## config.mk

```make
export PLATFORM = ihp-sg13g2
export DESIGN_NAME = decode_issue
export DESIGN_NICKNAME = d
export VERILOG_FILES = /design/src/rtl/cpu_pkg.sv /design/src/rtl/decode_scoreboard.sv /design/src/rtl/decode_issue.sv
export SDC_FILE = /design/constraint.sdc
export NUM_CORES = 1
export LEC_CHECK = 0
export BUFFER_PORTS_ARGS = -buffer_cell sg13g2_buf_2
export CAP_MARGIN = 20
export CELL_PAD_IN_SITES_DETAIL_PLACEMENT = 1
export CELL_PAD_IN_SITES_GLOBAL_PLACEMENT = 1
export CORE_UTILIZATION = 45
export DETAILED_ROUTE_END_ITERATION = 8
export PLACE_DENSITY = 0.87
export SETUP_SLACK_MARGIN = 0.3
export SLEW_MARGIN = 20
export SYNTH_ARGS = -nofsm -noshare
export SYNTH_HDL_FRONTEND = slang
export SYNTH_HIERARCHICAL = 1
export SYNTH_SLANG_ARGS = --single-unit
```

## constraint.sdc

```tcl
create_clock -name clk -period 2.4 [get_ports clk]
set_input_delay 0.24 -clock clk [delete_from_list [all_inputs] [get_ports clk]]
set_output_delay 0.24 -clock clk [all_outputs]
set_load 0.005 [all_outputs]
```

## src/rtl/cpu_pkg.sv

```systemverilog
// rtl/cpu_pkg.sv - shared opcode classes, instruction field positions and register address width
package cpu_pkg;

   localparam int INST_W  = 16;
   localparam int REG_AW  = 4;
   localparam int OPC_W   = 4;

   // Instruction layout: [15:12] opcode, [11:8] rd, [7:4] rs1, [3:0] rs2/imm4
   localparam int OPC_LSB = 12;
   localparam int RD_LSB  = 8;
   localparam int RS1_LSB = 4;
   localparam int RS2_LSB = 0;

   localparam logic [OPC_W-1:0] OPC_NOP      = 4'h0;
   localparam logic [OPC_W-1:0] OPC_IMM_BASE = 4'h8;

   typedef enum logic [1:0] {
      CLS_NOP = 2'd0,
      CLS_REG = 2'd1,
      CLS_IMM = 2'd2
   } opc_class_e;

   // NOP writes nothing; the upper half of the opcode space takes imm4 instead of rs2
   function automatic opc_class_e opc_class(input logic [OPC_W-1:0] opc);
      if (opc == OPC_NOP) begin
         return CLS_NOP;
      end else if (opc >= OPC_IMM_BASE) begin
         return CLS_IMM;
      end else begin
         return CLS_REG;
      end
   endfunction

endpackage

```

## src/rtl/decode_scoreboard.sv

```systemverilog
// rtl/decode_scoreboard.sv - per-register pending bits and hazard detect; DECODE_WB_BYPASS_EN lets a same-cycle write-back clear the hazard
module decode_scoreboard
   import cpu_pkg::*;
#(
   parameter int REG_AW = cpu_pkg::REG_AW
) (
   input  logic              clk,
   input  logic              reset,
   input  logic [REG_AW-1:0] i_rs1,
   input  logic [REG_AW-1:0] i_rs2,
   input  logic [REG_AW-1:0] i_rd,
   input  logic              i_use_rs2,
   input  logic              i_writes,
   input  logic              i_set_en,
   input  logic [REG_AW-1:0] i_set_add,
   input  logic              i_clr_en,
   input  logic [REG_AW-1:0] i_clr_add,
   output logic              o_hazard
);

   localparam int NREG = 1 << REG_AW;

   logic [NREG-1:0] pending_q;
   logic [NREG-1:0] pending_d;
   logic [NREG-1:0] set_mask;
   logic [NREG-1:0] clr_mask;
   logic [NREG-1:0] pending_eff;

   // One-hot masks for the issuing destination and the retiring write-back
   always_comb begin
      set_mask = '0;
      clr_mask = '0;
      if (i_set_en) begin
         set_mask[i_set_add] = 1'b1;
      end
      if (i_clr_en) begin
         clr_mask[i_clr_add] = 1'b1;
      end
   end

`ifdef DECODE_WB_BYPASS_EN
   // Register file writes on the falling edge, so a retiring register is already safe to read
   assign pending_eff = pending_q & ~clr_mask;
`else
   assign pending_eff = pending_q;
`endif

   // Set is applied after clear so a same-register collision leaves the bit pending
   assign pending_d = (pending_q & ~clr_mask) | set_mask;

   assign o_hazard = pending_eff[i_rs1]
                   | (i_use_rs2 & pending_eff[i_rs2])
                   | (i_writes  & pending_eff[i_rd]);

   // Pending-bit storage, cleared immediately by reset
   always_ff @(posedge clk or negedge reset) begin
      if (!reset) begin
         pending_q <= '0;
      end else begin
         pending_q <= pending_d;
      end
   end

endmodule

```

## src/rtl/decode_issue.sv

```systemverilog
// rtl/decode_issue.sv - in-order decode/issue stage with register scoreboard; optional DECODE_WB_BYPASS_EN
module decode_issue
   import cpu_pkg::*;
#(
   parameter int INST_W = cpu_pkg::INST_W,
   parameter int REG_AW = cpu_pkg::REG_AW
) (
   input  logic              clk,
   input  logic              reset,
   input  logic              i_inst_valid,
   input  logic [INST_W-1:0] i_inst,
   output logic              o_inst_ready,
   output logic [REG_AW-1:0] o_read_add1,
   output logic [REG_AW-1:0] o_read_add2,
   output logic              o_immediate,
   output logic              o_ex_valid,
   output logic [3:0]        o_ex_opcode,
   output logic [REG_AW-1:0] o_ex_rd,
   output logic              o_ex_wen,
   input  logic              i_ex_ready,
   input  logic              i_wb_en,
   input  logic [REG_AW-1:0] i_wb_add,
   output logic              o_stall
);

   // Decoded fields of the offered instruction
   logic [OPC_W-1:0]  dec_opc;
   logic [REG_AW-1:0] dec_rd;
   logic [REG_AW-1:0] dec_rs1;
   logic [REG_AW-1:0] dec_rs2;
   opc_class_e        dec_cls;
   logic              dec_imm;
   logic              dec_wen;

   assign dec_opc = i_inst[OPC_LSB +: OPC_W];
   assign dec_rd  = i_inst[RD_LSB  +: REG_AW];
   assign dec_rs1 = i_inst[RS1_LSB +: REG_AW];
   assign dec_rs2 = i_inst[RS2_LSB +: REG_AW];
   assign dec_cls = opc_class(dec_opc);
   assign dec_imm = (dec_cls == CLS_IMM);
   assign dec_wen = (dec_cls != CLS_NOP);

   // ID/EX register
   logic              ex_valid_q, ex_valid_d;
   logic [OPC_W-1:0]  ex_opc_q,   ex_opc_d;
   logic [REG_AW-1:0] ex_rd_q,    ex_rd_d;
   logic              ex_wen_q,   ex_wen_d;
   logic [REG_AW-1:0] ex_ra1_q,   ex_ra1_d;
   logic [REG_AW-1:0] ex_ra2_q,   ex_ra2_d;
   logic              ex_imm_q,   ex_imm_d;

   logic hazard;
   logic issue;

   assign o_stall      = i_inst_valid & hazard;
   assign o_inst_ready = ~hazard & (~ex_valid_q | i_ex_ready);
   assign issue        = i_inst_valid & o_inst_ready;

   decode_scoreboard #(
      .REG_AW (REG_AW)
   ) u_sb (
      .clk       (clk),
      .reset     (reset),
      .i_rs1     (dec_rs1),
      .i_rs2     (dec_rs2),
      .i_rd      (dec_rd),
      .i_use_rs2 (~dec_imm),
      .i_writes  (dec_wen),
      .i_set_en  (issue & dec_wen),
      .i_set_add (dec_rd),
      .i_clr_en  (i_wb_en),
      .i_clr_add (i_wb_add),
      .o_hazard  (hazard)
   );

   // Load on issue, drop valid when execute consumes without a replacement, otherwise hold
   always_comb begin
      ex_valid_d = ex_valid_q;
      ex_opc_d   = ex_opc_q;
      ex_rd_d    = ex_rd_q;
      ex_wen_d   = ex_wen_q;
      ex_ra1_d   = ex_ra1_q;
      ex_ra2_d   = ex_ra2_q;
      ex_imm_d   = ex_imm_q;
      if (issue) begin
         ex_valid_d = 1'b1;
         ex_opc_d   = dec_opc;
         ex_rd_d    = dec_rd;
         ex_wen_d   = dec_wen;
         ex_ra1_d   = dec_rs1;
         ex_ra2_d   = dec_rs2;
         ex_imm_d   = dec_imm;
      end else if (i_ex_ready) begin
         ex_valid_d = 1'b0;
      end
   end

   // ID/EX state; reset discards any in-flight instruction
   always_ff @(posedge clk or negedge reset) begin
      if (!reset) begin
         ex_valid_q <= 1'b0;
         ex_opc_q   <= '0;
         ex_rd_q    <= '0;
         ex_wen_q   <= 1'b0;
         ex_ra1_q   <= '0;
         ex_ra2_q   <= '0;
         ex_imm_q   <= 1'b0;
      end else begin
         ex_valid_q <= ex_valid_d;
         ex_opc_q   <= ex_opc_d;
         ex_rd_q    <= ex_rd_d;
         ex_wen_q   <= ex_wen_d;
         ex_ra1_q   <= ex_ra1_d;
         ex_ra2_q   <= ex_ra2_d;
         ex_imm_q   <= ex_imm_d;
      end
   end

   // Read addresses come from ID/EX so register-file data lines up with o_ex_*
   assign o_ex_valid  = ex_valid_q;
   assign o_ex_opcode = ex_opc_q;
   assign o_ex_rd     = ex_rd_q;
   assign o_ex_wen    = ex_wen_q;
   assign o_read_add1 = ex_ra1_q;
   assign o_read_add2 = ex_ra2_q;
   assign o_immediate = ex_imm_q;

endmodule

```

-- After elaboration in Yosys (flattened, before gate mapping)
Index checks and enable logic that the tools add are counted.
- flip-flop bits (word level): 35
- logic and storage cells: 52
- $lt $le $gt $ge: 7
- equal/unequal tests: 1
- muxes and demuxes: 16
- bitwise operators: 15
- reduce and logical (&&, ||, !) cells: 5
- operator list (cell ; count):
    $mux 16 ; 2
    $lt 4x5->1 const B ; 4
    $and 16x16->16 ; 1
    $not 16->16 ; 1
    $or 16x16->16 ; 1
    $bmux 1 s4 ; 3
    $demux 1 s4 ; 2
    $ge 4x1->1 const B ; 2
    $mux 1 ; 7
    $and 1x1->1 ; 6
    $ge 4x4->1 const B ; 1
    $logic_not 4->1 ; 1
    $mux 2 ; 2
    $reduce_bool 2->1 ; 2
    $not 1->1 ; 3
    $or 1x1->1 ; 3
    $eq 2x2->1 const B ; 1
    $logic_and 1x1->1 ; 2

-- Longest topological paths before layout
Gate-level depths: netlist of run 1.
- depth in word-level cells: 14
- gate-level depth with buffers: 13
- gate-level depth less buffers: 11

-- Modules after synthesis
The synthesis of run 1 kept the hierarchy.
- modules (own cells, without submodules) (module ; instances ; cells an instance ; area each (µm²) ; seq. area each (µm²)):
    decode_scoreboard ; 1 ; 119 ; 2068.4 ; 783.8
    decode_issue ; 1 ; 47 ; 1373.5 ; 881.8

-- Worst setup path before layout of run 1
No wires, ideal clock.
- path kind: input-to-reg
- from: input port i_inst[15]
- to: register u_sb.pending_q[10] (netlist: u_sb/pending_eff[10])
- data arrival time: 1.611 ns
- data required time: 2.271 ns
- path slack: 0.660 ns
- stages on the path: 13
- buffers on the path: 2
- cells stage by stage: or4_1 -> nor2b_1 -> o21ai_1 -> nor4_1 -> nor4_1 -> nand2b_1 -> nor3_2 -> buf_8 -> buf_16 -> and2_1 -> nor2b_1 -> nand2_1 -> o21ai_1
- word-level cells in the longest chain between the ends: 14
- elaborated cells on any way between the ends: 17
- those cells by class: order compare: 1; eq/ne: 1; mux: 3; bitwise: 10; reduce/logical: 2
- ends and longest elaborated chain (item ; RTL line ; RTL):
    start: declaration ; decode_issue.sv:11 ; input logic [INST_W-1:0] i_inst,
    $ge 4x4->1 ; cpu_pkg.sv:27 ; end else if (opc >= OPC_IMM_BASE) begin
    $mux 2 ; cpu_pkg.sv:27 ;
    $mux 2 * ; cpu_pkg.sv:25 ; if (opc == OPC_NOP) begin
    $eq 2x2->1 ; decode_issue.sv:40 ; assign dec_imm = (dec_cls == CLS_IMM);
    $not 1->1 ; decode_issue.sv:67 ; .i_use_rs2 (~dec_imm),
    $and 1x1->1 ; decode_scoreboard.sv:52 ; | (i_use_rs2 & pending_eff[i_rs2])
    $or 1x1->1 ; decode_scoreboard.sv:52 ;
    $or 1x1->1 * ; decode_scoreboard.sv:53 ; | (i_writes & pending_eff[i_rd]);
    named net hazard ; decode_issue.sv:52 ; logic hazard;
    $not 1->1 * ; decode_issue.sv:56 ; assign o_inst_ready = ~hazard & (~ex_valid_q | i_ex_ready);
    $and 1x1->1 * ; decode_issue.sv:56 ;
    $and 1x1->1 * ; decode_issue.sv:57 ; assign issue = i_inst_valid & o_inst_ready;
    $and 1x1->1 * ; decode_issue.sv:69 ; .i_set_en (issue & dec_wen),
    $mux 16 * ; decode_scoreboard.sv:33 ; if (i_set_en) begin
    $or 16x16->16 * ; decode_scoreboard.sv:49 ; assign pending_d = (pending_q & ~clr_mask) | set_mask;
    named net u_sb.pending_d[10] ; decode_scoreboard.sv:24 ; logic [NREG-1:0] pending_d;
    end signal: assignment ; decode_scoreboard.sv:60 ; pending_q <= pending_d;
    end: declaration ; decode_scoreboard.sv:23 ; logic [NREG-1:0] pending_q;
Mark *: on every way through the listed nets, which the timed path passes. The rest lies on a longest branch.
A chain may end at the register's enable or synchronous reset.

-- Worst setup path in the final report of run 1
- from: input port i_inst[10]
- to: register u_sb.pending_q[12] (netlist: u_sb/pending_eff[12])
- word-level cells in the longest chain between the ends: 10
- elaborated cells on any way between the ends: 15
- those cells by class: order compare: 2; mux: 5; bitwise: 7; reduce/logical: 1
- ends and longest elaborated chain (item ; RTL line):
    $bmux 1 s4 ; decode_scoreboard.sv:53
    $mux 1 (implied by the code) ; decode_scoreboard.sv:53
    $and 1x1->1 ; decode_scoreboard.sv:53
    $or 1x1->1 ; decode_scoreboard.sv:53
    named net hazard ; decode_issue.sv:52
    $not 1->1 ; decode_issue.sv:56
    $and 1x1->1 ; decode_issue.sv:56
    $and 1x1->1 ; decode_issue.sv:57
    $and 1x1->1 ; decode_issue.sv:69
    $mux 16 ; decode_scoreboard.sv:33
    $or 16x16->16 ; decode_scoreboard.sv:49
    named net u_sb.pending_d[12] ; decode_scoreboard.sv:24
The timed path passes the listed nets, and every way through them passes these cells. The select of a mux whose other input is x is not followed.

==> flow_summary.ini, run 1 <==
[detailed_routing]
antenna_left = 0
dr.pass1.iters = 4
drc = 0
route.vias.total = 1495
wl_per_cell_um = 31.24
vias_per_cell = 6.444
drtIter0Drc = 99
wl_um = 7248

[yosys]
synth_area_per_cell_um2 = 20.73
synth_top_cell_area_share = 0.4839
synth_compound_area_frac = 0.08962
syn_nets = 191
synth-xor-area-share = 0
synthesis.area_mm2 = 0.003442
ys_warn_count = 4
synth_mux_area_frac = 0.2377
syn_inst = 166
post-synth-top-area-cell = dfrbpq_1
ys_seq_area_frac = 0.4839
ys_ff_latch = 34
synthTopCellsByArea = dfrbpq_1 48%, o21ai_1 9.0%, mux2_2 8.1%
synth-simple-area-share = 0.1413
synth_comb_area_leader = multiplexers
yosysUniqueCellTypes = 24

[cells_and_area]
synthToLayoutAreaGrowth_pct = 14.97
utilization = 0.5477
fill_cells = 480
final_cell_mix = 45 x buf_2, 34 x dfrbpq_1, 34 x o21ai_1, 15 x mux2_1, 14 x mux2_2
final_layout_size_suffix_gt1_frac = 0.3103
nets = 253
stdcell_area_mm2 = 0.003957
antennaDiodeCount = 0
final_common_cell = buf_2

[clocking]
cts_setup_buffers = 0
clk_pin_slew_ns = 0.04
insertion_delay_ns = 0.23
cts_tree = done
ctsResizeCount = 0
cts_buffers = 9
cts_sinks = 34
cts-root-buf = buf_4
postCtsHoldBufs = 0
htree_levels = 3
cts_buffer_depth = 2

[status]
outcome = finished clean

[timing]
hold_viol_final = 0
timing.final.crit_share = 0.7480
relSlewSlack = 0.9070
fmaxAchievable_mhz = 557.0
setup_violations = 0
tns_ns = 0
rsz0062_at_grt = false
clock_skew_ns = 0.005070
maxSlewViolCount = 0
fanout_violations = 0
worstMarginPinSlew_ns = 0.2332
period_minus_slack_ns = 1.795

[setup_path]
end_kind = flip-flop
crit_buf_inv = 2
startpoint_type = input port
cp_cell_sequence = buf_2 > buf_1 > mux2_2 > nor2_1 > nor4_1 > nor4_1 > nand2b_1 > nor3_2 > and2_1 > nor2b_1 > nand2_1 > o21ai_1
crit_family = simple AND/OR/NAND/NOR gates
critPathSlowestCell = mux2_2
critical_path.most_common_cell = nor4_1
required_ns = 2.49
worstPathArrival_ns = 1.88
cp_max_fo = 8
slowest_delay_ns = 0.21
worst-setup-path-type = input port to flip-flop

[global_routing]
grt_max_degree = 9
busiest_layer = Metal2
grtUsagemetal4 = 0.002778
grt_use_metal3 = 0.1082
grtUsagemetal2 = 0.1759
gr-total-overflow = 0
antenna_found_initial = 0
grt_pass1_vias = 1604
grt.total_usage = 0.06947
grt_pass1_wl_um = 11380

[floorplan]
pin_count = 46
initial_core_util = 0.4764
nWellTaps = 0
die-area_mm2 = 0.01500
core.rowCount = 22
fp.dieW_um = 122.5
die_h_um = 122.5
coreArea_mm2 = 0.007225

[placement]
place_hpwl_um = 5980
placed_area_mm2 = 0.003794
gp_congestion = 0.5159
io_buffers = 45

[pwr]
ir_drop_v = 0.002396
leakagePower_nw = 205.5
p_total_mw = 1.949
p_per_area_mw_per_mm2 = 492.6

[hold_path]
hold_path.class = input port to flip-flop

[run]
maxCapViolCount = 0
path summary, 6_finish.rpt:
| kind | startpoint | end | slack [ns] | cells past startpoint |
|---|---|---|---|---|
| worst max-delay path | i_inst[10] | u_sb/pending_eff[12] | 0.60 | 12 |
| worst min-delay path | i_inst[12] | o_ex_opcode[0] | 0.22 | 2 |
| worst max register to register | u_sb/pending_eff[13] | u_sb/pending_eff[12] | 0.65 | 10 |
| worst min register to register | o_read_add2[2] | o_read_add2[2] | 0.32 | 1 |
| max in group asynchronous | reset | o_read_add2[3] | 1.65 | 3 |
| min in group asynchronous | reset | o_ex_rd[1] | 0.23 | 1 |
kinds of logic after synthesis:
group	Yosys count
flip-flops	34
multiplexers	36
buffers and inverters	10
AO/OA/AOI/OAI	34
AND/OR/NAND/NOR	52
registers in the layout (all words and copies together) (netlist names):
name and count:
o_read_add2 4, o_immediate 1, o_ex_valid 1, o_ex_opcode 3
o_ex_rd 4, o_ex_wen 1, o_read_add1 4, u_sb/pending_eff 16
metrics by stage:
step / hold WS (ns) / worst slack (ns) / cells
2_1_floorplan: 0.2892 / 0.6595 / 166
3_3_place_gp: 0.3074 / 0.5103 / 217
3_5_place_dp: 0.3104 / 0.3767 / 217
4_1_cts: 0.2110 / 0.6105 / 232
5_1_grt: 0.1983 / 0.4565 / 232
6_report: 0.2242 / 0.6047 / 232
cells in the mapped netlist:
cell type,instances
dfrbpq_1,34
o21ai_1,34
mux2_1,15
mux2_2,14
nand2_1,8
nand2b_1,8
mux4_1,7
inv_1,5
nor2_1,5
nor2b_1,5
nor3_1,5
nor4_1,5
nand3_1,4
and2_1,3
buf_16,2
nand4_1,2
nor3_2,2
or2_1,2
buf_1,1
buf_4,1
buf_8,1
nor2b_2,1
or2_2,1
or4_1,1
per-layer routing:
metal / part of all wire / wire [um]
Metal2: 0.54 / 3930
Metal3: 0.44 / 3159
Metal4: 0.022 / 158
Metal5: 0 / 0
power breakdown:
group / internal (mW) / switching (mW) / total (mW)
Combinational: 0.304 / 0.177 / 0.481
Sequential: 1.07 / 0.115 / 1.19
Clock: 0.145 / 0.136 / 0.280
layout make-up:
type                            instances  area [um^2]  share of cell area
Multi-Input combinational cell        122         1613              0.4076
Timing Repair Buffer                   56        488.1              0.1233
Clock buffer                            9        130.6             0.03301
Inverter                                5        27.22            0.006878
Sequential cell                        34         1666              0.4209
Clock inverter                          6        32.66            0.008253
No activity file was read; power rests on OpenSTA's default activity.
==> inputs of run 2 (changes only) <==
==> constraint.sdc (replaced) <==
create_clock -name clk -period 1.8 [get_ports clk]
set_input_delay 0.18 -clock clk [delete_from_list [all_inputs] [get_ports clk]]
set_output_delay 0.18 -clock clk [all_outputs]
set_load 0.005 [all_outputs]
==> run 2 against run 1 <==
Clock power up 33%. Global-route usage up 0.56 points. Utilization up 3.4 points. First-iteration DRC count up 53%.
==> flow_summary.ini, run 2 (synthesis gave the netlist of run 1 again) <==
[status]
outcome = finished clean

[cells_and_area]
largest_reg_flops = 16
nets = 271
stdcell_area_mm2 = 0.004202
final_layout_size_suffix_gt1_frac = 0.4000
final_cell_mix = 46 x buf_2, 34 x o21ai_1, 26 x buf_1, 18 x dfrbpq_1, 16 x dfrbpq_2
fill_cells = 471
fin_cells = 250
antennaDiodeCount = 0
synthToLayoutAreaGrowth_pct = 22.09
final_common_cell = buf_2
utilization = 0.5816

[setup_path]
r2r_cells = 10
required_ns = 1.89
startpoint_type = flip-flop
worst-setup-path-type = flip-flop to flip-flop
worstPathArrival_ns = 1.65
cp_max_fo = 4
slowest_delay_ns = 0.20
end_kind = flip-flop
critPathSlowestCell = dfrbpq_2
cp_cell_sequence = mux4_1 > nor2b_1 > nor4_1 > nor4_2 > nand2b_1 > nor3_2 > and2_2 > buf_1 > nand3_1 > o21ai_1

[placement]
place_ws_ns = -0.03165
dp.cells = 219
place_hpwl_um = 5948
placed_area_mm2 = 0.003819
io_buffers = 45
gp_congestion = 0.5117

[clocking]
clk_pin_slew_ns = 0.04
cts_buffer_depth = 2
cts-root-buf = buf_4
postCtsHoldBufs = 0
cts_buffers = 9
cts_sinks = 34
htree_levels = 3
insertion_delay_ns = 0.23
cts_tree = done

[floorplan]
nWellTaps = 0
pin_count = 46
die_h_um = 122.5
initial_core_util = 0.4764
core.rowCount = 22
die-area_mm2 = 0.01500
coreArea_mm2 = 0.007225
fp.dieW_um = 122.5

[detailed_routing]
drc = 0
drtIter0Drc = 151
vias_per_cell = 6.548
antenna_left = 0
wl_um = 8072
route.vias.total = 1637
dr.pass1.iters = 4
wl_per_cell_um = 32.29

[global_routing]
grt_pass1_vias = 1725
grt.total_usage = 0.07511
gr-total-overflow = 0
grt_pass1_wl_um = 12150
antenna_found_initial = 0
grt_max_degree = 9

[pwr]
ir_drop_v = 0.003246
leakagePower_nw = 189.9
p_total_mw = 2.704
p_per_area_mw_per_mm2 = 643.5

[timing]
fmaxAchievable_mhz = 639.4
timing.final.crit_share = 0.8688
timing.final.ws_setup_ns = 0.2361
rsz0062_at_grt = true
clock_skew_ns = 0.005586
worstMarginPinSlew_ns = 0.2168
relSlewSlack = 0.9135
fanout_violations = 0
maxSlewViolCount = 0
hold_viol_final = 0
setup_violations = 0
period_minus_slack_ns = 1.564

[run]
maxCapViolCount = 0

[hold_path]
hold_path.class = input port to async pin
-- run 2: changes by cell type in the layout (fill, tap and decap cells not counted), moves of 2 or more --
cell,previous run,this run
dfrbpq_1,34,18
dfrbpq_2,0,16
buf_1,11,26
nor4_1,5,2
nor4_2,0,3
nand2_1,8,6
nand2_2,0,2
nor3_1,5,3
nor3_2,2,4
-- run 2: worst max-delay path: cells and delay by family (launching register included) --
kind                   cells  cell delay, ns
AO/OA/AOI/OAI              1            0.14
buffers and inverters      1            0.08
flip-flops                 1            0.20
multiplexers               1            0.20
AND/OR/NAND/NOR            7            0.79
-- run 2: cell type report --
| class | count | area [um^2] | share of cell area |
|---|---|---|---|
| clock inverters | 6 | 32.66 | 0.007772 |
| inverters | 5 | 27.22 | 0.006477 |
| repair buffers | 74 | 644.1 | 0.1533 |
| clock buffers | 9 | 130.6 | 0.03109 |
| flip-flops and latches | 34 | 1695 | 0.4033 |
| multi-input cells | 122 | 1673 | 0.3981 |
-- run 2: final timing paths --
| path | start | to | slack (ns) |
|---|---|---|---|
| max in group asynchronous | reset | o_immediate | 1.15 |
| worst max-delay path | u_sb/pending_eff[13] | u_sb/pending_eff[1] | 0.24 |
| min in group clk | i_inst[12] | o_ex_opcode[0] | 0.17 |
| worst min-delay path | reset | o_ex_rd[0] | 0.14 |
| worst min register to register | o_read_add1[2] | o_read_add1[2] | 0.32 |
| worst max register to register | u_sb/pending_eff[13] | u_sb/pending_eff[1] | 0.24 |
-- run 2: metal layers --
metal   GRT usage  vias to the layer above  wire length [um]
Metal1          -                      807                 -
Metal4  0.0006173                        0               311
Metal5          0                        -                 0
Metal2     0.1944                      778              4301
Metal3     0.1156                       52              3460
-- run 2: power by group --
group,total (mW),internal [mW],switching [mW]
combinational,0.733,0.456,0.277
sequential,1.60,1.45,0.147
clock,0.373,0.193,0.180
-- run 2: timing repair --
item	4_1_cts	5_1_grt
pin swaps	4	8
gates cloned	0	0
gates resized for setup	19	9
setup buffers	5	11
endpoints found under the setup margin	30	34
-- run 2: stage by stage --
stage | setup TNS [ns] | hold slack (ns)
after floorplan | 0 | 0.2616
after global placement | 0 | 0.3085
after detailed placement | -0.2022 | 0.3116
after CTS | 0 | 0.1332
after global routing | 0 | 0.1177
final | 0 | 0.1414
==> inputs of run 3 (changes only) <==
--- a/config.mk
+++ b/config.mk
@@ -16,5 +16,4 @@
 export SLEW_MARGIN = 20
 export SYNTH_ARGS = -nofsm -noshare
 export SYNTH_HDL_FRONTEND = slang
-export SYNTH_HIERARCHICAL = 1
 export SYNTH_SLANG_ARGS = --single-unit
==> run 3 against run 2 <==
Final cell count is 0.80% higher. Critical path type unchanged. Utilization is 3.5 points lower. Area after synthesis is 3.1% higher. Die area grew 2.2%. Global-route usage is 0.37 points lower. Flip-flop and latch count unchanged. Wire length down 4.0%. Sequential share of layout area is 0.25 points lower. Power shrank 1.9%. Non-clock buffer count decreased by 2. Sequential power about the same. Setup slack improved by 0.10 ns.
==> flow_summary.ini, run 3 <==
[timing]
worstMarginPinSlew_ns = 0.2409
fanout_violations = 0
tns_ns = 0
period_minus_slack_ns = 1.461
setup_violations = 0
fmaxAchievable_mhz = 684.4
clock_skew_ns = 0.004891
timing.final.crit_share = 0.8117
maxSlewViolCount = 0
relSlewSlack = 0.9039
rsz0062_at_grt = false
hold_viol_final = 0

[yosys]
synthTopCellsByCount = 34 x dfrbpq_1, 34 x o21ai_1, 24 x mux2_1
synth-main-ff-cell = dfrbpq_1
yosysUniqueCellTypes = 22
ys_ff_latch = 34
post-synth-top-area-cell = dfrbpq_1
syn_nets = 204
synth_area_per_cell_um2 = 19.83
syn_inst = 179
synth_top_cell_area_share = 0.4693
ys_warn_count = 1
ys_seq_area_frac = 0.4693
synthTopCellsByArea = dfrbpq_1 47%, mux2_1 12%, mux4_1 9.7%
synthesis.area_mm2 = 0.003549

[setup_path]
required_ns = 1.91
startpoint_type = flip-flop
r2r_start = u_sb.pending_eff[3]
r2r_cells = 9
crit_buf_inv = 3
worst-setup-path-type = flip-flop to flip-flop
r2r-end = o_ex_rd[0]
critPathSlowestCell = dfrbpq_1
rrSetupSlack_ns = 0.34
crit_family = simple AND/OR/NAND/NOR gates
cp_max_fo = 8
end_kind = flip-flop
slowest_delay_ns = 0.22
cp_cell_sequence = mux2_1 > nor2_1 > nor4_2 > nor4_2 > nand3b_1 > buf_1 > buf_8 > buf_2 > mux2_1
worstPathArrival_ns = 1.57

[floorplan]
fp.dieW_um = 123.8
die_h_um = 123.8
initial_core_util = 0.4622
coreArea_mm2 = 0.007679
core.rowCount = 23
pin_count = 46
nWellTaps = 0
die-area_mm2 = 0.01533

[pwr]
p_per_area_mw_per_mm2 = 632.0
leakagePower_nw = 218.0
p_total_mw = 2.652
ir_drop_v = 0.003299

[global_routing]
antenna_found_initial = 0
grt.total_usage = 0.07145
gr-total-overflow = 0
grt_pass1_vias = 1696
grt_max_degree = 9
grt_pass1_wl_um = 11820

[detailed_routing]
wl_um = 7748
drtIter0Drc = 87
route.metal3.wl_um = 3351
antenna_left = 0
vias_per_cell = 6.524
wl_per_cell_um = 30.75
route.metal4.wl_um = 176
drc = 0
route.vias.total = 1644
wl_metal2_um = 4220
dr.pass1.iters = 4

[cells_and_area]
final_cell_mix = 48 x buf_2, 34 x o21ai_1, 25 x dfrbpq_1, 24 x mux2_1, 23 x buf_1
nets = 273
final_layout_size_suffix_gt1_frac = 0.2937
synthToLayoutAreaGrowth_pct = 18.25
antennaDiodeCount = 0
largest_reg_flops = 16
final_common_cell = buf_2

[placement]
place_hpwl_um = 6179
gp_congestion = 0.4964
io_buffers = 45

[status]
outcome = finished clean

[clocking]
cts_tree = done
clk_pin_slew_ns = 0.04
htree_levels = 3
cts-root-buf = buf_4
cts_buffer_depth = 2
cts_buffers = 9
insertion_delay_ns = 0.22
postCtsHoldBufs = 0
cts_sinks = 34

[hold_path]
hold_path.class = input port to async pin

[run]
maxCapViolCount = 0
run 3: cell type report:
type | instances | area, um^2
fill | 503 | 3482
multi-input combinational | 131 | 1725
sequential | 34 | 1682
timing repair buffer | 72 | 626.0
clock buffer | 9 | 130.6
clock inverter | 6 | 32.66
run 3: where the power goes:
| part | internal (mW) | switching (mW) |
|---|---|---|
| logic | 0.414 | 0.273 |
| registers | 1.45 | 0.142 |
| clock network | 0.193 | 0.184 |
run 3: per-layer routing:
metal	vias to the layer above	GRT usage	part of all wire
Metal1	834	-	-
Metal2	767	0.1888	0.54
Metal3	43	0.1077	0.43
Metal4	0	0	0.023
Metal5	-	0	0
run 3: logic make-up after synthesis:
family | count (synthesis) | share of synthesized area
AOI/OAI and AO/OA | 34 | 0.08691
buffers and inverters | 14 | 0.05573
DFF | 34 | 0.4693
muxes | 33 | 0.2193
and+or+nand+nor | 64 | 0.1687
run 3: through the flow:
step                      utilization  area (um^2)  setup slack [ns]  cells  hold WS (ns)
after detailed placement       0.5099         3915            0.1817    229        0.3117
final                          0.5466         4197            0.3389    252        0.1421
after global placement         0.5099         3915            0.2471    229        0.3074
after CTS                      0.5312         4079            0.3073    244        0.1351
after floorplan                     -         3549            0.5257    179        0.2770
after global routing           0.5466         4197            0.2314    252        0.1155
run 3: how the worst max path moves through the flow:
stage / start / end / slack (ns) / cells past startpoint
2_1_floorplan: i_inst[6] / o_ex_opcode[0] / 0.53 / 7
3_3_place_gp: i_inst[15] / o_ex_rd[1] / 0.25 / 9
3_5_place_dp: i_inst[2] / o_ex_rd[3] / 0.18 / 9
4_1_cts: u_sb.pending_eff[6] / o_ex_rd[0] / 0.31 / 8
5_1_grt: u_sb.pending_eff[3] / o_ex_rd[1] / 0.23 / 9
6_report: u_sb.pending_eff[3] / o_ex_rd[0] / 0.34 / 9
run 3: what timing repair did:
action	in CTS	in global routing
setup endpoints to repair	0	22
setup buffers	0	8
gates resized for setup	0	16
run 3: worst register-to-register path, stage by stage (launching register included):
cell and delay [ns]:
dfrbpq_1 0.22, mux2_1 0.14, nor2_1 0.12, nor4_2 0.08
nor4_2 0.16, nand3b_1 0.15, buf_1 0.12, buf_8 0.09
buf_2 0.13, mux2_1 0.15
